`config.mk`:
```
export PLATFORM = asap7
export DESIGN_NAME = manchester_encoder
export DESIGN_NICKNAME = d
export VERILOG_FILES = /design/src/rtl/manchester_pkg.sv /design/src/rtl/manchester_half_bit_tick.sv /design/src/rtl/manchester_encoder.sv
export SDC_FILE = /design/constraint.sdc
export NUM_CORES = 1
export LEC_CHECK = 0
export ABC_AREA = 0
export BUFFER_PORTS_ARGS = -buffer_cell BUFx2_ASAP7_75t_R
export CAP_MARGIN = 20
export CORE_MARGIN = 2
export CORE_UTILIZATION = 53
export CORNER = BC
export CTS_CLUSTER_DIAMETER = 5
export DETAILED_ROUTE_END_ITERATION = 8
export HOLD_SLACK_MARGIN = 5.0
export PLACE_DENSITY = 0.76
export SYNTH_ARGS = -nofsm -noshare
export SYNTH_HDL_FRONTEND = slang
export SYNTH_SLANG_ARGS = --single-unit
```
`constraint.sdc`:
```
# times in ps, capacitances in fF
create_clock -name clk -period 260 [get_ports clk]
set_clock_uncertainty 10 [all_clocks]
set_input_delay 52 -clock clk [delete_from_list [all_inputs] [get_ports clk]]
set_output_delay 52 -clock clk [all_outputs]
set_load 10 [all_outputs]
```
`src/rtl/manchester_pkg.sv`:
```
// manchester_pkg: state encoding and line conventions shared by the Manchester encoder and decoder.
package manchester_pkg;
  typedef enum logic [1:0] {IDLE, FIRST_HALF, SECOND_HALF} mch_state_t;
  localparam int CONV_IEEE = 0;
  localparam int CONV_THOMAS = 1;
endpackage

```
`src/rtl/manchester_half_bit_tick.sv`:
```
// manchester_half_bit_tick: half-bit timer, ticks on the last cycle of each half-bit while enabled.
module manchester_half_bit_tick #(
  parameter int HALF_BIT_CYCLES = 4
) (
  input  logic clk,
  input  logic rst,
  input  logic i_en,
  output logic o_tick,
  output logic o_tick_next
);
  localparam int CW = HALF_BIT_CYCLES > 1 ? $clog2(HALF_BIT_CYCLES) : 1;
  localparam logic [CW-1:0] LAST = CW'(HALF_BIT_CYCLES - 1);
  localparam logic [CW-1:0] PRE = CW'(HALF_BIT_CYCLES - 2);
  logic [CW-1:0] r_cnt;
  always_ff @(posedge clk)
    r_cnt <= (rst || !i_en || o_tick) ? '0 : r_cnt + CW'(1);
  always_comb begin
    o_tick = i_en && r_cnt == LAST;
    // lets the encoder register frame_done one cycle ahead of the final tick
    o_tick_next = (HALF_BIT_CYCLES == 1) || (i_en && r_cnt == PRE);
  end
endmodule

```
`src/rtl/manchester_encoder.sv`:
```
// manchester_encoder: valid/ready word input, Manchester-encoded serial output with gapless back-to-back frames.
module manchester_encoder
  import manchester_pkg::*;
#(
  parameter int DATA_W = 8,
  parameter int HALF_BIT_CYCLES = 4,
  parameter int MSB_FIRST = 1,
  parameter int CONVENTION = CONV_IEEE
) (
  input  logic              clk,
  input  logic              rst,
  input  logic [DATA_W-1:0] in_data,
  input  logic              in_valid,
  output logic              in_ready,
  output logic              tx_out,
  output logic              tx_active,
  output logic              frame_done
);
  localparam int BW = $clog2(DATA_W);
  if (DATA_W < 2 || HALF_BIT_CYCLES < 1) begin : g_bad_params
    $fatal(1, "manchester_encoder: DATA_W must be >= 2 and HALF_BIT_CYCLES >= 1");
  end
  mch_state_t r_state, w_nstate;
  logic [DATA_W-1:0] r_shift, w_nshift;
  logic [BW-1:0] r_bit_idx, w_nidx;
  logic w_tick, w_tick_next, w_hs, w_adv, w_last, w_bit;
  manchester_half_bit_tick #(.HALF_BIT_CYCLES(HALF_BIT_CYCLES)) u_tick (
    .clk        (clk),
    .rst        (rst),
    .i_en       (r_state != IDLE),
    .o_tick     (w_tick),
    .o_tick_next(w_tick_next)
  );
  always_comb begin
    w_last = r_state == SECOND_HALF && w_tick && r_bit_idx == '0;
    w_adv = r_state == SECOND_HALF && w_tick && r_bit_idx != '0;
    in_ready = !rst && (r_state == IDLE || w_last);
    w_hs = in_valid && in_ready;
    w_nstate = w_hs ? FIRST_HALF :
               (r_state == FIRST_HALF && w_tick) ? SECOND_HALF :
               w_adv ? FIRST_HALF :
               w_last ? IDLE : r_state;
    w_nshift = w_hs ? in_data :
               !w_adv ? r_shift :
               MSB_FIRST != 0 ? {r_shift[DATA_W-2:0], 1'b0} : {1'b0, r_shift[DATA_W-1:1]};
    w_nidx = w_hs ? BW'(DATA_W - 1) : w_adv ? r_bit_idx - BW'(1) : r_bit_idx;
    w_bit = MSB_FIRST != 0 ? w_nshift[DATA_W-1] : w_nshift[0];
  end
  // outputs are registered from next-state values so the line changes together with the state
  always_ff @(posedge clk) begin
    if (rst) begin
      r_state <= IDLE;
      r_shift <= '0;
      r_bit_idx <= '0;
      tx_out <= 1'b0;
      tx_active <= 1'b0;
      frame_done <= 1'b0;
    end else begin
      r_state <= w_nstate;
      r_shift <= w_nshift;
      r_bit_idx <= w_nidx;
      tx_active <= w_nstate != IDLE;
      tx_out <= w_nstate != IDLE && (w_bit ^ (w_nstate == FIRST_HALF) ^ (CONVENTION == CONV_THOMAS));
      frame_done <= w_nstate == SECOND_HALF && w_nidx == '0 && w_tick_next;
    end
  end
endmodule
```
Yosys cells after proc, flatten, opt, wreduce, memory -nomap -nowiden --
Cells that the tools add are included.
Storage, ports and cells: bits in registers 18, bits of input ports 11, word-level logic and storage cells 48
Operators by class: add/subtract/negate cells 2, eq/ne operators 6, mux-type cells 8, bitwise logic cells 1, reductions and logical operators 23
Operators with widths (number):
- 2-to-1 mux 8 bit | 2
- logical AND 1 bit | 11
- equality test 2 bit, second input constant | 4
- 2-to-1 mux 2 bit | 4
- logical NOT 3 bit | 2
- 2-to-1 mux 3 bit | 2
- nonzero test 2 bit | 3
- equality test 2 x 1 -> 1 bit, second input constant | 2
- logical OR 1 bit | 3
- nonzero test 3 bit | 1
- subtractor 3 x 1 -> 3 bit, second input constant | 1
- adder 2 x 1 -> 2 bit, second input constant | 1
- logical NOT 1 bit | 2
- logical NOT 2 bit | 1
- bitwise XOR 1 bit | 1

Logic depth before layout (Yosys ltp) --
Gate-level depths: netlist of run 1.
depth after elaboration 11, gate-level depth with buffers 8, gate-level depth less buffers 5

By module --
A second synthesis of run 1 with hierarchy kept.
Unflattened totals: cell total of the unflattened synthesis 101, area, all modules 13.399 um2
By module, submodules not included:
- manchester_encoder | times used 1, cells an instance 91, area an instance 12.145 um2
- manchester_half_bit_tick | times used 1, cells an instance 10, area an instance 1.254 um2

Least setup slack after synthesis of run 1 --
Ideal clock, no wire load.
path type reg-to-output, start reg r_bit_idx[0], end out in_ready, arrival time 132.3 ps, data required time 198.0 ps, slack 65.7 ps, cell stages (with the launch flop) 6, path buffers 2, cells stage by stage DFFHQNx1 BUFx6f AND3x4 AO21x1 AND3x1 BUFx2
Between the ends: cells in the longest elaborated chain, start to end 4
RTL lines:
- from (decl) | RTL line manchester_encoder.sv:25 | logic [BW-1:0] r_bit_idx, w_nidx;
- from (signal assigned) | RTL line manchester_encoder.sv:61 | r_bit_idx <= w_nidx;
- logical NOT 3 bit | RTL line manchester_encoder.sv:35 | w_last = r_state == SECOND_HALF && w_tick && r_bit_idx == '0;
- logical AND 1 bit | RTL line manchester_encoder.sv:35
- logical OR 1 bit | RTL line manchester_encoder.sv:37 | in_ready = !rst && (r_state == IDLE || w_last);
- logical AND 1 bit | RTL line manchester_encoder.sv:37
- to (decl) | RTL line manchester_encoder.sv:14 | output logic in_ready,
No other way between the ends.

Final worst setup path of run 1 --
Same ends and word-level chain as after synthesis.

==> impl_metrics.py, run 1 <==
metrics = {
    "placement": {
        "hpwl_um": 170,
        "place_congestion": 0.517,
        "io_buffers": 14,
        "dp_cells": 148,
    },
    "sta": {
        "rsz0062_at_grt": "false",
        "final_hold_viol_count": 0,
        "holdWs_ps": 21.5,
        "final.min_clock_period_ps": 248,
        "drv_slew": 0,
        "relSlewSlack": 0.695,
        "setup_violations": 0,
        "max_clock_freq_mhz": 4020,
        "worst_pin_slew_ps": 97.5,
        "min_period_over_period": 0.956,
        "tns_ps": 0,
    },
    "clock_network": {
        "cts_setup_buffers": 0,
        "post_cts_resized": 0,
        "cts_buffers": 3,
        "cts-htree-levels": 1,
        "clk_latency_ps": 33,
        "cts_root_buffer": "BUFx2",
        "cts_tree": "done",
        "clk_pin_slew_ps": 23,
        "cts_sinks": 18,
        "cts-hold-fix-buffers": 0,
        "clockBufferDepth": 2,
    },
    "pwr": {
        "peakVddDrop_mv": 4.89,
        "p_leak_nw": 9.41,
        "powerDensity_nw_per_um2": 14700,
        "p_total_mw": 0.231,
    },
    "routing": {
        "drc": 0,
        "drt_wl_total_um": 216,
        "ant_nets": 0,
        "wire_per_inst_um": 1.42,
        "route.vias.total": 937,
        "viasPerCell": 6.16,
        "drtPass1Iterations": 4,
        "drt_iter0_markers": 41,
    },
    "floorplanning": {
        "rows": 18,
        "start_util": 0.576,
        "io_pins": 15,
        "die_h_um": 9.18,
        "die_w_um": 9.18,
        "dieArea_um2": 84.2,
        "coreArea_um2": 24.7,
    },
    "worst_setup_path": {
        "path_cells": "AND3x4 -> AO21x1 -> AND3x1 -> BUFx2",
        "cp-start-kind": "flop",
        "critPathKind": "flop to primary output",
        "endpoint_kind": "primary output",
        "crit_path_max_incr_delay_ps": 56,
        "critical_path.max_fanout": 7,
        "crit_arrival_ps": 186,
        "slowest_stage": "DFFHQNx2",
        "required_ps": 198,
    },
    "synth": {
        "yosysUniqueCellTypes": 29,
        "netlist_instances": 104,
        "synthArstFlopShare": 0,
        "yosysTopAreaCell": "DFFHQNx1",
        "synth_nets": 115,
        "avgSynthCellArea_um2": 0.137,
        "synthFlopType": "DFFHQNx1",
        "yosysTopAreaCellShare": 0.370,
        "yosys_register_bits": 18,
        "synth.area.top_cells": "DFFHQNx1 37%, AOI21x1 7.4%, AOI22x1 6.2%",
        "yosysSeqAreaShare": 0.370,
        "synth_warnings": 1,
        "synth_area_um2": 14.2,
    },
    "global_route": {
        "grt_pass1_wl_um": 370,
        "grt_pass1_vias": 853,
        "grt_max_degree": 18,
        "grt_usage": 0.0322,
        "grt-ovfl-total": 0,
    },
    "final_layout": {
        "fin_nets": 128,
        "area_growth_pct": 10.7,
        "drive_gt1_frac": 0.319,
        "utilization": 0.637,
        "instances_no_fill": 152,
        "diodes": 0,
    },
    "hold_path": {
        "hp-class": "input port to flop",
    },
    "outcome": {
        "status": "finished, final reports clean",
    },
    "run": {
        "maxCapViolations": 0,
    },
}
==> stage by stage <==
| stage | worst slack (ps) | cell area (um2) |
|---|---|---|
| floorplan | 65.7 | 14.2 |
| global placement | 46.1 | 15.4 |
| detailed placement | 44.3 | 15.4 |
| CTS | 4.65 | 15.7 |
| global route | 4.09 | 15.7 |
| finish | 11.5 | 15.7 |
==> power breakdown <==
group | switching (mW) | leakage (nW) | internal, mW
registers | 0.00917 | 2.96 | 0.114
logic | 0.0276 | 6.23 | 0.0222
clock network | 0.0327 | 0.217 | 0.0249
==> Yosys cell counts (2+ instances only) <==
cell / n
AND4x1: 3
AO21x1: 7
DFFHQNx1: 18
OR3x1: 2
OAI21x1: 2
BUFx6f: 4
NAND2x1: 6
XOR2x2: 2
OA211x2: 2
INVx1: 13
NOR2x1: 4
AOI22x1: 6
OR3x4: 2
OR3x2: 4
OA21x2: 2
BUFx2: 2
AND5x1: 3
AND3x1: 3
AOI21x1: 9
==> layer usage <==
| metal | track usage | share of wire | vias to the layer above | wire length, um |
|---|---|---|---|---|
| M7 | 0 | 0 | - | 0 |
| M6 | 0 | 0 | 0 | 0 |
| M5 | 0.0186 | 0.060 | 0 | 13 |
| M4 | 0.0175 | 0.097 | 10 | 21 |
| M3 | 0.0561 | 0.45 | 49 | 97 |
| M2 | 0.0663 | 0.38 | 491 | 83 |
| M1 | - | - | 387 | - |
==> cell families after synthesis <==
family	synth area share
buffers and inverters	0.116
and+or+nand+nor	0.236
xor gates and xnor gates	0.0339
AOI/OAI and AO/OA	0.244
DFF	0.370
==> sequential cells by signal, indices dropped and copies added, names as in the netlist <==
register / count
u_tick.r_cnt: 2
tx_out: 1
r_state: 2
tx_active: 1
r_bit_idx: 3
frame_done: 1
r_shift: 8
==> worst max-delay path, delay by kind of cell (launching register included) <==
family,cells,cell delay [ps]
AOI/OAI and AO/OA,1,16
buffers and inverters,1,30
DFF,1,56
and+or+nand+nor,2,50
==> layout make-up <==
class	count	area, um2
Clock buffer	4	0.335
Inverter	13	0.569
Fill cell	132	8.95
Sequential cell	18	5.26
Multi-Input combinational cell	65	7.30
Timing Repair Buffer	16	1.20
Tap cell	36	1.05
==> final timing paths <==
path / from / endpoint / slack, ps / cells past startpoint
max: r_bit_idx[0] / in_ready / 12 / 4
min: in_data[4] / r_shift[4] / 22 / 3
max reg2reg: u_tick.r_cnt[0] / r_shift[5] / 50 / 6
min reg2reg: r_shift[6] / r_shift[6] / 35 / 2
==> cell usage in the layout, fill, tap and decap left out, types with 3 or more instances in the layout <==
cell	netlist	routed
AND3x1	3	3
INVx1	13	13
AND5x1	3	3
DFFHQNx1	18	17
AOI22x1	6	6
NOR2x1	4	4
BUFx2	2	17
OR3x2	4	4
AO21x1	7	7
AOI21x1	9	9
NAND2x1	6	6
AND4x1	3	3
(Power assumes the default switching activity.)
==> run 2, diff against run 1 <==
SYNTH_HIERARCHICAL = 1   (was default)
SYNTH_MINIMUM_KEEP_SIZE = 0   (was default)
==> run 2 against run 1 <==
Against the previous run:
- worst hold slack better by 8.9 ps
- critical path depth is 1 higher
- total power is 7.5% lower
- combinational power about the same
==> impl_metrics.py, run 2 <==
metrics = {
    "global_route": {
        "grt_pass1_wl_um": 372,
        "grt_max_degree": 14,
        "grt_usage": 0.0352,
        "grt_pass1_vias": 891,
        "grt-ovfl-total": 0,
    },
    "worst_setup_path": {
        "crit_arrival_ps": 189,
        "endpoint_kind": "primary output",
        "required_ps": 198,
        "critPathKind": "flop to primary output",
        "critical_path.max_fanout": 5,
        "cp-start-kind": "flop",
    },
    "pwr": {
        "powerDensity_nw_per_um2": 13600,
        "peakVddDrop_mv": 5.03,
        "switching_share": 0.292,
        "p_int_mw": 0.151,
        "p_total_mw": 0.213,
        "combPwrFrac": 0.234,
        "clkPwrFrac": 0.217,
        "seq_power_share": 0.549,
        "p_leak_nw": 8.98,
        "power_switching_mw": 0.0623,
    },
    "synth": {
        "yosysSeqAreaShare": 0.392,
        "avgSynthCellArea_um2": 0.133,
        "synth_nets": 112,
        "yosys_register_bits": 18,
        "netlist_instances": 101,
        "yosysTopAreaCellShare": 0.392,
        "yosysTopAreaCell": "DFFHQNx1",
        "synthArstFlopShare": 0,
        "synth.area.top_cells": "DFFHQNx1 39%, OA21x2 7.6%, NOR2x1 6.5%",
        "synth_area_um2": 13.4,
        "synth_warnings": 33,
        "synthTopCellsByCount": "18 x DFFHQNx1, 17 x INVx1, 10 x NOR2x1, 10 x OA21x2",
        "post-synth-top-count-cell": "DFFHQNx1",
        "yosysUniqueCellTypes": 28,
        "synthFlopType": "DFFHQNx1",
    },
    "sta": {
        "final_hold_viol_count": 0,
        "max_clock_freq_mhz": 3980,
        "worst_pin_slew_ps": 50.0,
        "relSlewSlack": 0.844,
        "setup_violations": 0,
        "drv_slew": 0,
        "tns_ps": 0,
        "min_period_over_period": 0.965,
        "rsz0062_at_grt": "false",
        "final.min_clock_period_ps": 251,
    },
    "routing": {
        "route.vias.total": 903,
        "drtPass1Iterations": 2,
        "ant_nets": 0,
        "drt_iter0_markers": 37,
        "wire_per_inst_um": 1.38,
        "viasPerCell": 5.83,
        "drc": 0,
        "drt_wl_total_um": 214,
    },
    "final_layout": {
        "drive_gt1_frac": 0.378,
        "diodes": 0,
        "final_cell_mix": "18 x DFFHQNx1, 17 x INVx1, 16 x BUFx2, 10 x NOR2x1, 10 x OA21x2",
        "final_common_cell": "DFFHQNx1",
        "largest_reg_flops": 8,
        "nFillCells": 123,
        "design_area_um2": 15.7,
        "area_growth_pct": 17.0,
        "fin_nets": 132,
        "top_regs": "r_shift (8), r_bit_idx (3)",
        "instances_no_fill": 155,
        "regMostFlops": "r_shift",
        "utilization": 0.649,
    },
    "placement": {
        "place_congestion": 0.481,
        "hpwl_um": 170,
        "postPlaceCellArea_um2": 15.2,
        "io_buffers": 14,
        "dp_cells": 150,
    },
    "floorplanning": {
        "io_pins": 15,
        "start_util": 0.555,
        "die_w_um": 9.03,
        "die_h_um": 9.03,
        "coreArea_um2": 24.1,
        "dieArea_um2": 81.5,
        "rows": 18,
    },
    "clock_network": {
        "clockBufferDepth": 2,
        "cts_tree": "done",
        "cts_root_buffer": "BUFx2",
        "cts_buffers": 3,
        "cts_sinks": 18,
        "cts-hold-fix-buffers": 0,
        "clk_latency_ps": 33,
        "clk_pin_slew_ps": 22,
        "cts-htree-levels": 1,
    },
    "hold_path": {
        "hp-class": "input port to flop",
    },
    "run": {
        "maxCapViolations": 0,
    },
    "outcome": {
        "status": "finished, final reports clean",
    },
}
[run 2: cell count changes in the layout (fill, tap and decap cells not counted), sizes merged, moves of 6 or more]
cell | previous run | this run
OA21 | 2 | 10
OR3 | 8 | 0
AOI22 | 6 | 0
AOI21 | 9 | 1
[run 2: per-layer routing]
metal | up-vias | GRT usage | wire (um)
M7 | - | 0 | 0
M6 | 0 | 0 | 0
M5 | 0 | 0.0151 | 14
M4 | 13 | 0.0175 | 21
M3 | 49 | 0.0643 | 95
M2 | 463 | 0.0758 | 82
M1 | 378 | - | -
[run 2: repair_timing]
| item | 4_1_cts | 5_1_grt |
|---|---|---|
| pin swaps | 0 | 1 |
| resized for setup | 3 | 0 |
| setup buffers | 1 | 1 |
| endpoints found under the setup margin | 1 | 1 |
[run 2: path summary, 6_finish.rpt]
kind                        start         endpoint  slack [ps]  cells after the start
setup / recovery       r_state[0]         in_ready           9                      5
hold / removal                rst       r_shift[1]          30                      3
setup reg to reg       r_state[0]           tx_out          21                      8
hold reg to reg   u_tick/r_cnt[0]  u_tick/r_cnt[0]          37                      1
[run 2: power by group through the flow]
stage          sequential (mW)  clock [mW]  combinational, mW
2_1_floorplan            0.121           0             0.0399
3_3_place_gp             0.121           0             0.0470
3_5_place_dp             0.121           0             0.0474
4_1_cts                  0.117      0.0473             0.0490
5_1_grt                  0.118      0.0501             0.0521
6_report                 0.117      0.0463             0.0500
[run 2: cell type report]
| class | count | area [um2] | area share |
|---|---|---|---|
| flip-flops and latches | 18 | 5.25 | 0.335 |
| well taps | 36 | 1.05 | 0.0670 |
| clock buffers | 3 | 0.219 | 0.0140 |
| multi-input cells | 60 | 6.71 | 0.428 |
| repair buffers | 20 | 1.59 | 0.101 |
| inverters | 18 | 0.860 | 0.0549 |
[run 2: stage by stage]
| stage | worst slack (ps) | hold slack, ps |
|---|---|---|
| 3_5_place_dp | 22.4 | 36.6 |
| 3_3_place_gp | 26.4 | 35.8 |
| 5_1_grt | 3.25 | 30.2 |
| 2_1_floorplan | 21.2 | 34.5 |
| 4_1_cts | 6.53 | 29.9 |
| 6_report | 8.99 | 30.4 |
[run 2: cells by family after synthesis]
| kind of cell | after synthesis | synth area share |
|---|---|---|
| DFF | 18 | 0.392 |
| AOI/OAI and AO/OA | 29 | 0.254 |
| buffers and inverters | 23 | 0.109 |
| and+or+nand+nor | 29 | 0.221 |
| xor gates and xnor gates | 2 | 0.0250 |
[run 2: critical path, cell delays in order (launching register included)]
cell      delay [ps]
DFFHQNx1          42
NAND2x1           17
AND3x2            28
AND4x1            25
OA211x2           22
BUFx4f            19
==> run 3, diff against run 2 <==
RECOVER_POWER = 100   (was default)
==> run 3 against run 2 <==
Against the previous run:
- maximum frequency up 0.20%
- combinational power is 4.0% lower
- first-iteration DRC count decreased by 8.1%
- critical path type unchanged
- routed wire length is the same
- largest cell class unchanged
- highest routed layer unchanged
- cell count stayed put
- critical endpoint unchanged
==> impl_metrics.py, run 3 (same netlist as run 2, synthesis figures left out) <==
metrics = {
    "outcome": {
        "status": "finished, final reports clean",
    },
    "final_layout": {
        "top_regs": "r_shift (8), r_bit_idx (3)",
        "final_common_cell": "BUFx2",
        "area_growth_pct": 15.8,
        "regMostFlops": "r_shift",
        "final_cell_mix": "19 x BUFx2, 18 x DFFHQNx1, 17 x INVx1, 10 x NOR2x1, 10 x OA21x2",
        "diodes": 0,
        "design_area_um2": 15.5,
        "drive_gt1_frac": 0.370,
        "nFillCells": 125,
        "fin_nets": 132,
        "instances_no_fill": 155,
        "largest_reg_flops": 8,
    },
    "floorplanning": {
        "die_w_um": 9.03,
        "io_pins": 15,
        "die_h_um": 9.03,
        "rows": 18,
        "coreArea_um2": 24.1,
        "start_util": 0.555,
        "dieArea_um2": 81.5,
    },
    "clock_network": {
        "clk_latency_ps": 33,
        "cts_tree": "done",
        "cts_sinks": 18,
        "cts-htree-levels": 1,
        "clk_pin_slew_ps": 22,
        "clockBufferDepth": 2,
        "cts_buffers": 3,
        "cts_root_buffer": "BUFx2",
    },
    "placement": {
        "dp_cells": 150,
        "io_buffers": 14,
        "hpwl_um": 170,
        "postPlaceCellArea_um2": 15.2,
        "place_congestion": 0.481,
    },
    "pwr": {
        "clkPwrFrac": 0.219,
        "p_total_mw": 0.212,
        "p_int_mw": 0.150,
        "power_switching_mw": 0.0617,
        "powerDensity_nw_per_um2": 13600,
        "peakVddDrop_mv": 4.98,
        "switching_share": 0.292,
        "p_leak_nw": 8.73,
        "combPwrFrac": 0.227,
        "seq_power_share": 0.554,
    },
    "sta": {
        "holdWs_ps": 30.4,
        "relSlewSlack": 0.844,
        "setup_violations": 0,
        "final_hold_viol_count": 0,
        "rsz0062_at_grt": "false",
        "final.min_clock_period_ps": 251,
        "drv_slew": 0,
        "min_period_over_period": 0.963,
        "tns_ps": 0,
        "worst_pin_slew_ps": 49.9,
        "max_clock_freq_mhz": 3990,
    },
    "routing": {
        "wl_m4_um": 22,
        "drt_iter0_markers": 34,
        "drc": 0,
        "drt_wl_total_um": 214,
        "wl_m2_um": 82,
        "ant_nets": 0,
        "viasPerCell": 5.82,
        "wl_m3_um": 95,
        "drtPass1Iterations": 2,
        "wire_per_inst_um": 1.38,
        "route.vias.total": 902,
    },
    "run": {
        "maxCapViolations": 0,
    },
    "hold_path": {
        "min_from": "rst",
        "hp-class": "input port to flop",
    },
    "worst_setup_path": {
        "startpoint": "r_state[0]",
        "critical_path.max_fanout": 5,
        "critPathKind": "flop to primary output",
        "endpoint_kind": "primary output",
        "worstReg2RegStart": "r_state[0]",
        "required_ps": 198,
        "cp-start-kind": "flop",
        "crit_arrival_ps": 189,
    },
    "global_route": {
        "grt_usage": 0.0352,
        "grt_max_degree": 14,
        "grt-ovfl-total": 0,
        "grt_pass1_wl_um": 372,
        "grt_pass1_vias": 891,
    },
}
-- run 3: cell types whose count changed in the layout (fill, tap and decap cells not counted) --
| cell | delta |
|---|---|
| NAND2x2 | -1 |
| AND2x2 | +1 |
| BUFx2 | +3 |
| AND2x4 | -1 |
| BUFx3 | -3 |
| NAND2x1 | +1 |
-- run 3: worst paths after layout --
| path | slack [ps] | to | cells past startpoint |
|---|---|---|---|
| worst max register to register | 21 | tx_out | 8 |
| worst min-delay path | 30 | r_shift[1] | 3 |
| worst min register to register | 37 | u_tick/r_cnt[0] | 1 |
| worst max-delay path | 9 | in_ready | 5 |
-- run 3: cell type report --
type / count / area, um2 / share of cell area
well taps: 36 / 1.05 / 0.0677
inverters: 18 / 0.860 / 0.0555
clock buffers: 3 / 0.219 / 0.0141
multi-input cells: 60 / 6.59 / 0.425
repair buffers: 20 / 1.55 / 0.0996
flip-flops and latches: 18 / 5.25 / 0.338
-- run 3: layer usage --
layer  track usage  part of all wire
M2          0.0758              0.38
M3          0.0643              0.44
M4          0.0175              0.10
M5          0.0151             0.065
M6               0                 0
M7               0                 0
-- run 3: power groups by stage --
stage                     logic (mW)  registers, mW  clock network [mW]
after CTS                     0.0490          0.117              0.0473
after global routing          0.0501          0.118              0.0501
final                         0.0480          0.117              0.0463
after global placement        0.0470          0.121                   0
after floorplan               0.0399          0.121                   0
after detailed placement      0.0474          0.121                   0
-- run 3: repair_timing --
action	4_1_cts	5_1_grt
setup endpoints to repair	1	1
hold buffers	0	0
gates resized for setup	3	0
pin swaps	0	1
setup buffers	1	1
-- run 3: critical path: stages, from the launching register on --
cell and delay [ps]:
DFFHQNx1 42, NAND2x1 16, AND3x2 28, AND4x1 25, OA211x2 22, BUFx4f 19
-- run 3: stage by stage --
step           setup WS [ps]   util
6_report                9.50  0.643
4_1_cts                 6.53  0.646
5_1_grt                 3.99  0.643
3_3_place_gp            26.4  0.630
2_1_floorplan           21.2      -
3_5_place_dp            22.4  0.630
